[config.mk]
export PLATFORM = ihp-sg13g2
export DESIGN_NAME = traffic_light_sequencer_flat
export DESIGN_NICKNAME = d
export VERILOG_FILES = /design/src/rtl/traffic_light_sequencer_if.sv /design/src/rtl/traffic_light_sequencer.sv /design/src/flat_wrapper.sv
export SDC_FILE = /design/constraint.sdc
export NUM_CORES = 1
export LEC_CHECK = 0
export ABC_CLOCK_PERIOD_IN_PS = 2600
export CORE_AREA = 18 18 81 84
export CTS_CLUSTER_DIAMETER = 30
export DETAILED_ROUTE_END_ITERATION = 6
export DIE_AREA = 0 0 99 102
export DONT_BUFFER_PORTS = 1
export SETUP_SLACK_MARGIN = 0.15
export SLEW_MARGIN = 40
export SYNTH_ARGS = -nofsm -noshare
export SYNTH_HDL_FRONTEND = slang
export SYNTH_SLANG_ARGS = --single-unit
[constraint.sdc]
create_clock -name clk -period 2.6 [get_ports clk]
set_clock_uncertainty 0.15 [all_clocks]
set_input_delay 0.13 -clock clk [delete_from_list [all_inputs] [get_ports clk]]
set_output_delay 0.13 -clock clk [all_outputs]
set_load 0.005 [all_outputs]
[src/rtl/traffic_light_sequencer_if.sv]
// Timer bus between the intersection sequencer (master) and the down-counting light timer (slave).
// The timer reports only its zero flag back; everything else flows toward it.
interface traffic_light_sequencer_if #(
   parameter int N = 11
);
   logic         cnt_load;
   logic         cnt_en;
   logic         cnt_dir;
   logic [N-1:0] cnt_value;
   logic         cnt_switch;

   modport master (
      output cnt_load,
      output cnt_en,
      output cnt_dir,
      output cnt_value,
      input  cnt_switch
   );

   modport slave (
      input  cnt_load,
      input  cnt_en,
      input  cnt_dir,
      input  cnt_value,
      output cnt_switch
   );
endinterface

[src/rtl/traffic_light_sequencer.sv]
// Intersection controller: steps main/side lamps through MG-MY-AR1-SG-SY-AR2, reloading the
// external down counter on every phase entry; maint forces a flashing-yellow mode.
module traffic_light_sequencer #(
   parameter int N    = 11,
   parameter int T_MG = 600,
   parameter int T_MY = 100,
   parameter int T_AR = 20,
   parameter int T_SG = 300,
   parameter int T_SY = 100,
   parameter int T_FL = 50
) (
   input  logic                       clk,
   input  logic                       rst_n,
   input  logic                       side_req,
   input  logic                       maint,
   traffic_light_sequencer_if.master  tmr,
   output logic [2:0]                 main_light,
   output logic [2:0]                 side_light,
   output logic [2:0]                 phase
);

   typedef enum logic [2:0] {
      S_MG    = 3'd0,
      S_MY    = 3'd1,
      S_AR1   = 3'd2,
      S_SG    = 3'd3,
      S_SY    = 3'd4,
      S_AR2   = 3'd5,
      S_FLASH = 3'd6
   } state_e;

   localparam logic [2:0] LAMP_R   = 3'b100;
   localparam logic [2:0] LAMP_Y   = 3'b010;
   localparam logic [2:0] LAMP_G   = 3'b001;
   localparam logic [2:0] LAMP_OFF = 3'b000;

   // The timer spends one cycle loading and one cycle reporting zero, hence T-2.
   localparam logic [N-1:0] LD_MG = N'(T_MG - 2);
   localparam logic [N-1:0] LD_MY = N'(T_MY - 2);
   localparam logic [N-1:0] LD_AR = N'(T_AR - 2);
   localparam logic [N-1:0] LD_SG = N'(T_SG - 2);
   localparam logic [N-1:0] LD_SY = N'(T_SY - 2);
   localparam logic [N-1:0] LD_FL = N'(T_FL - 2);

   state_e state_q, state_d;
   logic   load_pend_q, load_pend_d;
   logic   flash_on_q, flash_on_d;
   logic   expiry;

   always_ff @(posedge clk) begin
      if (!rst_n) begin
         state_q     <= S_AR2;
         load_pend_q <= 1'b1;
         flash_on_q  <= 1'b0;
      end else begin
         state_q     <= state_d;
         load_pend_q <= load_pend_d;
         flash_on_q  <= flash_on_d;
      end
   end

   // In the load cycle the zero flag still belongs to the previous phase, so it is masked.
   assign expiry = tmr.cnt_switch & ~load_pend_q;

   always_comb begin
      state_d     = state_q;
      load_pend_d = 1'b0;
      flash_on_d  = flash_on_q;

      if (maint && (state_q != S_FLASH)) begin
         state_d     = S_FLASH;
         load_pend_d = 1'b1;
         flash_on_d  = 1'b1;
      end else if (expiry) begin
         unique case (state_q)
            S_MG: begin
               if (side_req) begin
                  state_d     = S_MY;
                  load_pend_d = 1'b1;
               end
            end
            S_MY: begin
               state_d     = S_AR1;
               load_pend_d = 1'b1;
            end
            S_AR1: begin
               state_d     = S_SG;
               load_pend_d = 1'b1;
            end
            S_SG: begin
               state_d     = S_SY;
               load_pend_d = 1'b1;
            end
            S_SY: begin
               state_d     = S_AR2;
               load_pend_d = 1'b1;
            end
            S_AR2: begin
               state_d     = S_MG;
               load_pend_d = 1'b1;
            end
            S_FLASH: begin
               load_pend_d = 1'b1;
               if (maint) begin
                  flash_on_d = ~flash_on_q;
               end else begin
                  state_d    = S_AR2;
                  flash_on_d = 1'b0;
               end
            end
            default: begin
               state_d     = S_AR2;
               load_pend_d = 1'b1;
            end
         endcase
      end
   end

   always_comb begin
      main_light    = LAMP_R;
      side_light    = LAMP_R;
      tmr.cnt_value = '0;

      unique case (state_q)
         S_MG: begin
            main_light = LAMP_G;
            if (load_pend_q) tmr.cnt_value = LD_MG;
         end
         S_MY: begin
            main_light = LAMP_Y;
            if (load_pend_q) tmr.cnt_value = LD_MY;
         end
         S_AR1, S_AR2: begin
            if (load_pend_q) tmr.cnt_value = LD_AR;
         end
         S_SG: begin
            side_light = LAMP_G;
            if (load_pend_q) tmr.cnt_value = LD_SG;
         end
         S_SY: begin
            side_light = LAMP_Y;
            if (load_pend_q) tmr.cnt_value = LD_SY;
         end
         S_FLASH: begin
            main_light = flash_on_q ? LAMP_Y : LAMP_OFF;
            side_light = flash_on_q ? LAMP_Y : LAMP_OFF;
            if (load_pend_q) tmr.cnt_value = LD_FL;
         end
         default: begin
            main_light = LAMP_R;
            side_light = LAMP_R;
         end
      endcase
   end

   // Enable drops at zero so the timer parks there instead of wrapping.
   assign tmr.cnt_load = load_pend_q;
   assign tmr.cnt_en   = ~load_pend_q & ~tmr.cnt_switch;
   assign tmr.cnt_dir  = 1'b1;
   assign phase        = state_q;

endmodule

[src/flat_wrapper.sv]
// flat-port wrapper written by rule: the top's interface ports become plain ports
module traffic_light_sequencer_flat 
#(
   parameter int N    = 11,
   parameter int T_MG = 600,
   parameter int T_MY = 100,
   parameter int T_AR = 20,
   parameter int T_SG = 300,
   parameter int T_SY = 100,
   parameter int T_FL = 50
)
  (clk, rst_n, side_req, maint, main_light, side_light, phase, tmr_cnt_load, tmr_cnt_en, tmr_cnt_dir, tmr_cnt_value, tmr_cnt_switch);
  traffic_light_sequencer_if #(.N(N)) tmr_i ();
  input  logic clk;
  input  logic rst_n;
  input  logic side_req;
  input  logic maint;
  output logic [2:0] main_light;
  output logic [2:0] side_light;
  output logic [2:0] phase;
  output wire logic [$bits(tmr_i.cnt_load)-1:0] tmr_cnt_load;
  output wire logic [$bits(tmr_i.cnt_en)-1:0] tmr_cnt_en;
  output wire logic [$bits(tmr_i.cnt_dir)-1:0] tmr_cnt_dir;
  output wire logic [$bits(tmr_i.cnt_value)-1:0] tmr_cnt_value;
  input wire logic [$bits(tmr_i.cnt_switch)-1:0] tmr_cnt_switch;
  assign tmr_cnt_load = tmr_i.cnt_load;
  assign tmr_cnt_en = tmr_i.cnt_en;
  assign tmr_cnt_dir = tmr_i.cnt_dir;
  assign tmr_cnt_value = tmr_i.cnt_value;
  assign tmr_i.cnt_switch = tmr_cnt_switch;
  traffic_light_sequencer #(.N(N), .T_MG(T_MG), .T_MY(T_MY), .T_AR(T_AR), .T_SG(T_SG), .T_SY(T_SY), .T_FL(T_FL)) u_core (.clk(clk), .rst_n(rst_n), .side_req(side_req), .maint(maint), .tmr(tmr_i), .main_light(main_light), .side_light(side_light), .phase(phase));
endmodule
==> results of run 1 <==
cells in the final DEF (no fill, tap or decap):
cell type,instances
a21oi_1,7
nor2_1,7
nand2_1,7
inv_1,6
tiehi,6
o21ai_1,5
dfrbpq_1,5
nand3_1,3
tielo,3
buf_2,3
dlygate4sd3_1,3
buf_1,3
nand2b_1,2
nor2b_2,2
nand2b_2,1
nor3_1,1
nor3_2,1
xnor2_1,1
nand4_1,1
mux2_1,1
or3_1,1
nand2_2,1
a221oi_1,1
nor2b_1,1
cell families (layout without fill, tap and decap cells):
kind of cell | after synthesis | after routing | share of synthesized area (%)
compound gates | 13 | 13 | 15.7
xor+xnor | 1 | 1 | 1.84
buf+inv | 14 | 15 | 14.7
flops | 5 | 5 | 31.1
mux | 1 | 1 | 2.30
other cells | 2 | 9 | 1.84
simple gates | 28 | 28 | 32.5
layout make-up:
class                   count  area (um^2)  share of cell area (%)
multi-input cells          43          412                    48.3
flip-flops and latches      5          245                    28.7
repair buffers              6         70.8                    8.30
tie cells                   9         65.3                    7.66
clock buffers               3         27.2                    3.19
inverters                   5         27.2                    3.19
clock inverters             1         5.44                   0.638
state kept, by name (all words and copies together), names as in the netlist:
signal	count
u_core.flash_on_q	1
u_core.tmr.cnt_load	1
u_core.phase	3
power groups by stage:
stage,logic [W],registers [W],clock network (W)
after floorplan,0.0000234,0.000108,0
after global placement,0.0000263,0.000110,0
after detailed placement,0.0000268,0.000110,0
after CTS,0.0000307,0.000109,0.0000451
after global routing,0.0000347,0.000110,0.0000488
final,0.0000303,0.000109,0.0000440
worst max path at each step:
stage,to,cells after the start
finish,u_core.phase[1],5
global route,u_core.phase[1],5
CTS,u_core.phase[1],5
detailed placement,u_core.phase[0],4
global placement,u_core.phase[0],4
floorplan,u_core.flash_on_q,5
stage by stage:
| stage | area (um^2) | power, W | hold WS, ns | utilization [%] | instances |
|---|---|---|---|---|---|
| 2_1_floorplan | 838 | 0.000132 | 0.0454 | - | 71 |
| 3_3_place_gp | 771 | 0.000136 | 0.0669 | 19.2 | 65 |
| 3_5_place_dp | 771 | 0.000137 | 0.0751 | 19.2 | 65 |
| 4_1_cts | 853 | 0.000185 | 0.00490 | 21.3 | 72 |
| 5_1_grt | 853 | 0.000193 | 0.00689 | 21.3 | 72 |
| 6_report | 853 | 0.000183 | 0.00288 | 21.3 | 72 |
per-layer routing:
| metal | routed length (um) | part of all wire [%] | up-vias |
|---|---|---|---|
| Metal3 | 965 | 47 | 4 |
| Metal5 | 0 | 0 | - |
| Metal2 | 1050 | 52 | 191 |
| Metal4 | 15 | 0.74 | 0 |
| Metal1 | - | - | 213 |
critical path, cell delays in order (launching register included):
cell and delay (ns):
dfrbpq_1 0.24, buf_1 0.21, o21ai_1 0.11, a221oi_1 0.14, nor2b_1 0.06, dlygate4sd3_1 0.38
==> impl_metrics.json, run 1 <==
{
  "clock-root-buffer": "buf_2",
  "grt_use_metal2_pct": 7.15,
  "yosysWarnings": 1,
  "n_antenna_cell": 0,
  "drt_iter0_drc": 75,
  "place_hpwl_mm": 1.75,
  "ys_ff_latch": 5,
  "die_y_um": 102,
  "cts.htree.levels": 1,
  "worst_ir_drop_vdd_v": 0.000631,
  "gp_congestion": 0.468,
  "synthCells": 64,
  "drive_gt1_share_pct": 11.1,
  "drc": 0,
  "portBuffers": 0,
  "crit_required_ns": 2.48,
  "rr_startpoint": "u_core.phase[0]",
  "hold_end": "u_core.tmr.cnt_load",
  "routed_via_density": 5.67,
  "period_share_pct": 53.9,
  "yosysTopAreaCellShare_pct": 31.1,
  "antenna_left": 0,
  "syn_to_final_growth_pct": 8.29,
  "powerDensity_nw_per_um2": 215,
  "combPwrFrac_pct": 16.5,
  "grtUsagemetal3_pct": 4.38,
  "arrival_ns": 1.28,
  "io_pins": 28,
  "antenna_found_initial": 0,
  "cts-resized-gates": 0,
  "n_tap_cell": 0,
  "tightestPinTransition_ns": 0.253,
  "pre_cts_ws_ns": 1.57,
  "grt_util_all_layers_pct": 2.82,
  "floorplan.rows": 17,
  "grt_pass1_vias": 383,
  "internal_power_w": 0.000140,
  "crit_path_start": "u_core.phase[0]",
  "drv_fanout": 0,
  "start_util_pct": 19.6,
  "wirelength_mm": 2.03,
  "synthTopCellsByArea": "dfrbpq_1 (31%), a21oi_1 (8.1%), buf_1 (6.5%)",
  "seq_power_share_pct": 59.5,
  "clkSlewWorstSetupHoldPaths_ns": 0.04,
  "crit_path_start_kind": "flop",
  "slew-limit-headroom_pct": 89.9,
  "rsz0062_at_grt": "no",
  "min_period_ns": 1.40,
  "min-delay-start": "maint",
  "first_pass_iters": 4,
  "clkPwrFrac_pct": 24.0,
  "synth_top_area_cell": "dfrbpq_1",
  "syn_area_um2": 787,
  "hold_violations": 0,
  "grt_max_degree": 9,
  "cap_violations": 0,
  "max_freq_ghz": 0.713,
  "die-area_um2": 10100,
  "p_switching_w": 0.0000431,
  "fin_ws_ns": 1.20,
  "r2r_cells": 5,
  "min_path_cells": 2,
  "regToRegEndpoint": "u_core.phase[1]",
  "worst-setup-path-type": "flop to flop",
  "wl_per_cell_um": 28.3,
  "metal4_usage_pct": 0,
  "grt_pass1_wl_mm": 2.99,
  "fin_tns_setup_ns": 0,
  "cts_setup_buffers": 0,
  "cp-end-kind": "flop",
  "clk_latency_ns": 0.14,
  "grt-ovfl-total": 0,
  "min_path_type": "input port to flop",
  "core_area_um2": 4010,
  "p_sw_share_pct": 23.5,
  "critPathMaxFanout": 8,
  "cts.sinks": 5,
  "synth_cell_type_count": 24,
  "yosysSeqAreaShare_pct": 31.1,
  "vias": 408,
  "fin_nets": 78,
  "cts_buffers": 3,
  "fillers": 302,
  "status": "finished clean",
  "avgSynthCellArea_um2": 12.3,
  "tritoncts": "done",
  "drv_slew": 0,
  "die_x_um": 99,
  "r2r_slack_ns": 1.20,
  "synthTopCellsByCount": "a21oi_1 (7), buf_1 (7), nand2_1 (7), nor2_1 (7)",
  "p_leak_nw": 197,
  "ys.flop_type": "dfrbpq_1",
  "cts_hold_buf": 3,
  "top_usage_layer": "Metal2",
  "setup_viol": 0,
  "ctsLongestPathBuffers": 2
}
Power figures use the tool's default switching activity.
==> run 2, diff against run 1 <==
--- a/config.mk
+++ b/config.mk
@@ -5,7 +5,8 @@
 export SDC_FILE = /design/constraint.sdc
 export NUM_CORES = 1
 export LEC_CHECK = 0
-export ABC_CLOCK_PERIOD_IN_PS = 2600
+export ABC_AREA = 1
+export ABC_CLOCK_PERIOD_IN_PS = 1400
 export CORE_AREA = 18 18 81 84
 export CTS_CLUSTER_DIAMETER = 30
 export DETAILED_ROUTE_END_ITERATION = 6
==> constraint.sdc (replaced) <==
create_clock -name clk -period 1.4 [get_ports clk]
set_clock_uncertainty 0.15 [all_clocks]
set_input_delay 0.07 -clock clk [delete_from_list [all_inputs] [get_ports clk]]
set_output_delay 0.07 -clock clk [all_outputs]
set_load 0.005 [all_outputs]
==> run 2 against run 1 <==
Critical path type is now flop to output port. Die area did not move. Core utilization rose by 1.7 points. Largest cell class unchanged. Clock-buffer cell count did not move. Synthesized cell count rose by 19%. Sequential cell count did not move. Final area rose by 8.1%. Routed wire length fell by 8.2%. Sequential share of layout area fell by 1.8 points. Critical path depth rose by 1. Via count rose by 7.4%. Largest power group unchanged.
==> impl_metrics.json, run 2 <==
{
  "drt_iter0_drc": 49,
  "period_share_pct": 80.1,
  "gp_congestion": 0.460,
  "cts_setup_buffers": 0,
  "cp-end-kind": "output port",
  "p_leak_nw": 192,
  "core_area_um2": 4010,
  "io_pins": 28,
  "layout_common_cells": "nand2_1 (15), nor2_1 (10), inv_1 (9)",
  "regToRegEndpoint": "u_core.phase[0]",
  "max_freq_ghz": 0.892,
  "tightestPinTransition_ns": 0.162,
  "yosysTopAreaCellShare_pct": 29.2,
  "cpMaxStageDelayCell": "dfrbpq_2",
  "synthCells": 76,
  "place_hpwl_mm": 1.64,
  "final_common_cell": "nand2_1",
  "n_tap_cell": 0,
  "crit_chain": "buf_2, nor2_1, nand2_1, a21oi_2, nor2_1, o21ai_1",
  "cts.sinks": 5,
  "min_path_type": "input port to output port",
  "cpMostUsedCell": "nor2_1",
  "min_period_ns": 1.12,
  "wl_per_cell_um": 22.2,
  "grt_pass1_wl_mm": 2.87,
  "max_stage_delay_ns": 0.22,
  "cap_violations": 0,
  "n_antenna_cell": 0,
  "ff_latch_area_um2": 249,
  "vias": 438,
  "critPathMaxFanout": 7,
  "grt_util_all_layers_pct": 2.71,
  "largest_reg_flops": 3,
  "r2r_slack_ns": 0.36,
  "avgSynthCellArea_um2": 11.1,
  "min_path_cells": 1,
  "start_util_pct": 21.0,
  "ctsLongestPathBuffers": 2,
  "placed_area_um2": 838,
  "clk_latency_ns": 0.14,
  "fin_ws_ns": 0.279,
  "stdcell_count": 84,
  "synth_cell_type_count": 19,
  "rsz0062_at_grt": "no",
  "fillers": 307,
  "worst_ir_drop_vdd_v": 0.00152,
  "die_y_um": 102,
  "slew-limit-headroom_pct": 93.5,
  "fin_tns_setup_ns": 0,
  "drc": 0,
  "cts_buffers": 3,
  "yosysMostFrequentCell": "nand2_1",
  "multiInputGateArea_um2": 457,
  "clock-root-buffer": "buf_2",
  "clkSlewWorstSetupHoldPaths_ns": 0.03,
  "antenna_found_initial": 0,
  "crit_required_ns": 1.18,
  "syn_to_final_growth_pct": 9.72,
  "min-delay-start": "tmr_cnt_switch",
  "grt-ovfl-total": 0,
  "die-area_um2": 10100,
  "portBuffers": 0,
  "worst-setup-path-type": "flop to output port",
  "r2r_cells": 5,
  "antenna_left": 0,
  "ys.flop_type": "dfrbpq_1",
  "tritoncts": "done",
  "rr_startpoint": "u_core.phase[1]",
  "dp_cells": 78,
  "yosysSeqAreaShare_pct": 29.2,
  "syn_area_um2": 840,
  "hold_violations": 0,
  "synth_top_area_cell": "dfrbpq_1",
  "setup_viol": 0,
  "wirelength_mm": 1.87,
  "fin_nets": 90,
  "floorplan.rows": 17,
  "yosysWarnings": 1,
  "drv_slew": 0,
  "crit_path_start_kind": "flop",
  "pre_cts_ws_ns": 0.304,
  "cts.htree.levels": 1,
  "powerDensity_nw_per_um2": 383,
  "grt_max_degree": 8,
  "drv_fanout": 0,
  "synthTopCellsByArea": "dfrbpq_1 (29%), nand2_1 (13%), nor2_1 (8.6%)",
  "whs_ns": 0.0198,
  "finalInstanceArea_um2": 922,
  "synthTopCellsByCount": "nand2_1 (15), nor2_1 (10), inv_1 (8)",
  "ys_ff_latch": 5,
  "grt_pass1_vias": 466,
  "die_x_um": 99,
  "arrival_ns": 0.90,
  "status": "finished clean",
  "hold_end": "tmr_cnt_en",
  "drive_gt1_share_pct": 19.0,
  "first_pass_iters": 3,
  "routed_via_density": 5.21
}
-- run 2: cell count changes in the layout (fill, tap and decap cells not counted), moves of 3 or more --
cell,before,now
nor2_1,7,10
a21oi_1,7,3
inv_1,6,9
nand2_1,7,15
nand2_2,1,5
-- run 2: worst max-delay path by stage --
stage / from / to / slack [ns] / cells past startpoint
after detailed placement: u_core.phase[2] / u_core.flash_on_q / 0.30 / 8
after global placement: u_core.phase[2] / u_core.flash_on_q / 0.32 / 8
final: u_core.phase[2] / tmr_cnt_value[5] / 0.28 / 6
after global routing: u_core.phase[1] / tmr_cnt_value[5] / 0.15 / 4
after CTS: u_core.phase[2] / tmr_cnt_value[5] / 0.15 / 6
after floorplan: u_core.phase[2] / u_core.flash_on_q / 0.42 / 9
-- run 2: repair_timing --
action	4_1_cts	5_1_grt
resized for setup	1	4
setup endpoints to repair	1	4
endpoints found under the hold margin	5	0
hold buffers	2	0
-- run 2: metrics by stage --
step / total power (W) / utilization [%]
after global routing: 0.000375 / 23.0
final: 0.000353 / 23.0
after global placement: 0.000265 / 20.9
after detailed placement: 0.000267 / 20.9
after CTS: 0.000354 / 22.7
after floorplan: 0.000255 / -
-- run 2: kinds of logic (layout without fill, tap and decap cells) --
family	Yosys count	count (layout)	share of synthesized area, %
AND/OR/NAND/NOR	43	43	43.2
flip-flops	5	5	29.2
other	2	9	1.73
buffers and inverters	17	18	16.2
AO/OA/AOI/OAI	9	9	9.72
-- run 2: area by class of cell --
class,instances,area share [%]
tie cells,9,7.09
multi-input cells,52,49.6
inverters,10,7.48
flip-flops and latches,5,27.0
clock inverters,1,0.591
repair buffers,4,5.31
clock buffers,3,2.95
-- run 2: worst max-delay path, delay by kind of cell, from the launching register on --
kind                   cells  cell delay (ns)
and+or+nand+nor            3             0.26
DFF                        1             0.22
AOI/OAI and AO/OA          2             0.15
buffers and inverters      1             0.13
-- run 2: routing by layer --
layer | global-route usage (%) | up-vias | wire length (um)
Metal1 | - | 240 | -
Metal2 | 6.21 | 196 | 935
Metal3 | 4.76 | 2 | 914
Metal4 | 0 | 0 | 18
Metal5 | 0 | - | 0
-- run 2: power breakdown --
| group | internal (W) | total (W) | switching [W] |
|---|---|---|---|
| Combinational | 0.0000226 | 0.0000642 | 0.0000416 |
| Sequential | 0.000198 | 0.000207 | 0.00000892 |
| Clock | 0.0000442 | 0.0000817 | 0.0000374 |
==> run 3, diff against run 2 <==
--- a/config.mk
+++ b/config.mk
@@ -5,8 +5,8 @@
 export SDC_FILE = /design/constraint.sdc
 export NUM_CORES = 1
 export LEC_CHECK = 0
-export ABC_AREA = 1
-export ABC_CLOCK_PERIOD_IN_PS = 1400
+export ABC_AREA = 0
+export ABC_CLOCK_PERIOD_IN_PS = 1000
 export CORE_AREA = 18 18 81 84
 export CTS_CLUSTER_DIAMETER = 30
 export DETAILED_ROUTE_END_ITERATION = 6
==> constraint.sdc (replaced) <==
create_clock -name clk -period 1 [get_ports clk]
set_clock_uncertainty 0.15 [all_clocks]
set_input_delay 0.05 -clock clk [delete_from_list [all_inputs] [get_ports clk]]
set_output_delay 0.05 -clock clk [all_outputs]
set_load 0.005 [all_outputs]
==> run 3 against run 2 <==
Sequential power increased by 39%. Non-clock buffer count increased by 19. Sequential share of layout area decreased by 3.6 points. Combinational power increased by 78%. Worst setup slack got worse by 0.27 ns. Core utilization increased by 4.0 points. First-iteration DRC count increased by 69%. Register-to-register slack got worse by 0.33 ns. Total power increased by 46%. Final area increased by 17%. Routed wire length increased by 15%. Global-route usage increased by 0.24 points. Largest power group unchanged.
==> impl_metrics.json, run 3 (same netlist as run 1, synthesis figures left out) <==
{
  "status": "finished clean",
  "routed_via_density": 5.22,
  "grt_max_degree": 9,
  "cp-end-kind": "output port",
  "stdcell_count": 89,
  "start_util_pct": 19.6,
  "setup_viol": 0,
  "ctsLongestPathBuffers": 2,
  "cts_buffers": 3,
  "die_x_um": 99,
  "drive_gt1_share_pct": 38.2,
  "clk_latency_ns": 0.14,
  "die_y_um": 102,
  "rsz0062_at_grt": "yes",
  "crit_required_ns": 0.80,
  "seq_power_share_pct": 55.9,
  "n_antenna_cell": 0,
  "min_path_type": "input port to flop",
  "critical_path.top_delay_family": "simple AND/OR/NAND/NOR gates",
  "n_tap_cell": 0,
  "drc": 0,
  "wl_per_cell_um": 24.2,
  "drv_fanout": 0,
  "syn_to_final_growth_pct": 37.3,
  "cts.htree.levels": 1,
  "place_hpwl_mm": 1.69,
  "grt-ovfl-total": 0,
  "p_leak_nw": 184,
  "portBuffers": 0,
  "drt_iter0_drc": 83,
  "clkPwrFrac_pct": 21.9,
  "clkSlewWorstSetupHoldPaths_ns": 0.03,
  "largest_reg_flops": 3,
  "whs_ns": 0.0251,
  "io_pins": 28,
  "wirelength_mm": 2.16,
  "floorplan.rows": 17,
  "p_sw_share_pct": 24.1,
  "cpMaxStageDelayCell": "dfrbpq_2",
  "cap_violations": 0,
  "max_stage_delay_ns": 0.24,
  "layout_common_cells": "buf_1 (12), buf_2 (9), tiehi (6)",
  "max_freq_ghz": 1.01,
  "worst-setup-path-type": "flop to output port",
  "antenna_left": 0,
  "final_common_cell": "buf_1",
  "grt_util_all_layers_pct": 2.95,
  "hold_violations": 0,
  "gp_congestion": 0.486,
  "drv_slew": 0,
  "critPathMaxFanout": 8,
  "vias": 465,
  "crit_chain": "nor2b_2, buf_2, nand3_1, nand2b_1",
  "combPwrFrac_pct": 22.2,
  "crit_path_start_kind": "flop",
  "arrival_ns": 0.79,
  "placed_area_um2": 847,
  "slew-limit-headroom_pct": 93.9,
  "grt_pass1_wl_mm": 3.10,
  "first_pass_iters": 4,
  "internal_power_w": 0.000389,
  "fin_nets": 95,
  "antenna_found_initial": 0,
  "clock-root-buffer": "buf_2",
  "worst_ir_drop_vdd_v": 0.00270,
  "min_period_ns": 0.990,
  "p_switching_w": 0.000124,
  "cts.sinks": 5,
  "dp_cells": 74,
  "grt_pass1_vias": 445,
  "powerDensity_nw_per_um2": 475,
  "core_area_um2": 4010,
  "finalInstanceArea_um2": 1080,
  "period_share_pct": 99.0,
  "tightestPinTransition_ns": 0.154,
  "tritoncts": "done",
  "path_buf_inv": 1,
  "fillers": 298,
  "die-area_um2": 10100
}
run 3: changes by cell type in the layout (fill, tap and decap cells not counted), sizes merged, moves of 3 or more:
cell / delta
nor2: -4
buf: +17
nand2b: +3
a21oi: +3
inv: -5
nand2: -12
run 3: path summary, 6_finish.rpt:
kind | slack (ns) | cells after the start | from | end
min | 0.03 | 3 | side_req | u_core.phase[0]
max reg2reg | 0.03 | 5 | u_core.phase[2] | u_core.flash_on_q
min reg2reg | 0.17 | 2 | u_core.flash_on_q | u_core.flash_on_q
max | 0.01 | 4 | u_core.phase[2] | main_light[1]
run 3: repair_timing:
| item | CTS | global route |
|---|---|---|
| pin swaps | 8 | 4 |
| setup buffers | 7 | 0 |
| endpoints found under the hold margin | 6 | 0 |
| endpoints found under the setup margin | 18 | 18 |
| hold buffers | 4 | 0 |
| cloned | 0 | 0 |
| gates resized for setup | 16 | 7 |
run 3: worst reg2reg max path, delay by kind of cell, from the launching register on:
family | cells | stage delay, ns
DFF | 1 | 0.24
buffers and inverters | 1 | 0.08
AOI/OAI and AO/OA | 2 | 0.18
and+or+nand+nor | 2 | 0.20
run 3: metal layers:
layer / part of all wire [%] / vias to the layer above / GRT usage, % / wire [um]
Metal1: - / 246 / - / -
Metal3: 46 / 6 / 4.38 / 998
Metal4: 0.79 / 0 / 0 / 17
Metal2: 53 / 213 / 7.76 / 1140
Metal5: 0 / - / 0 / 0
run 3: per-stage QoR:
stage	setup WS (ns)	setup TNS, ns	total power, W	util (%)
finish	0.00981	0	0.000513	27.0
detailed placement	0.0772	0	0.000365	21.1
CTS	0.0327	0	0.000508	26.2
global route	-0.0779	-0.163	0.000544	27.0
floorplan	0.117	0	0.000349	-
global placement	0.109	0	0.000363	21.1
run 3: power groups by stage:
stage          registers (W)  clock network (W)  logic (W)
2_1_floorplan       0.000285                  0  0.0000643
3_3_place_gp        0.000287                  0  0.0000760
3_5_place_dp        0.000288                  0  0.0000772
4_1_cts             0.000286           0.000116   0.000106
5_1_grt             0.000288           0.000129   0.000127
6_report            0.000287           0.000112   0.000114
run 3: cell type report:
cell class	count	area, um^2	area share, %
Clock buffer	3	27.2	2.52
Clock inverter	1	5.44	0.503
Inverter	5	36.3	3.36
Multi-Input combinational cell	43	464	43.0
Sequential cell	5	252	23.3
Tie cell	9	65.3	6.04
Timing Repair Buffer	23	230	21.3
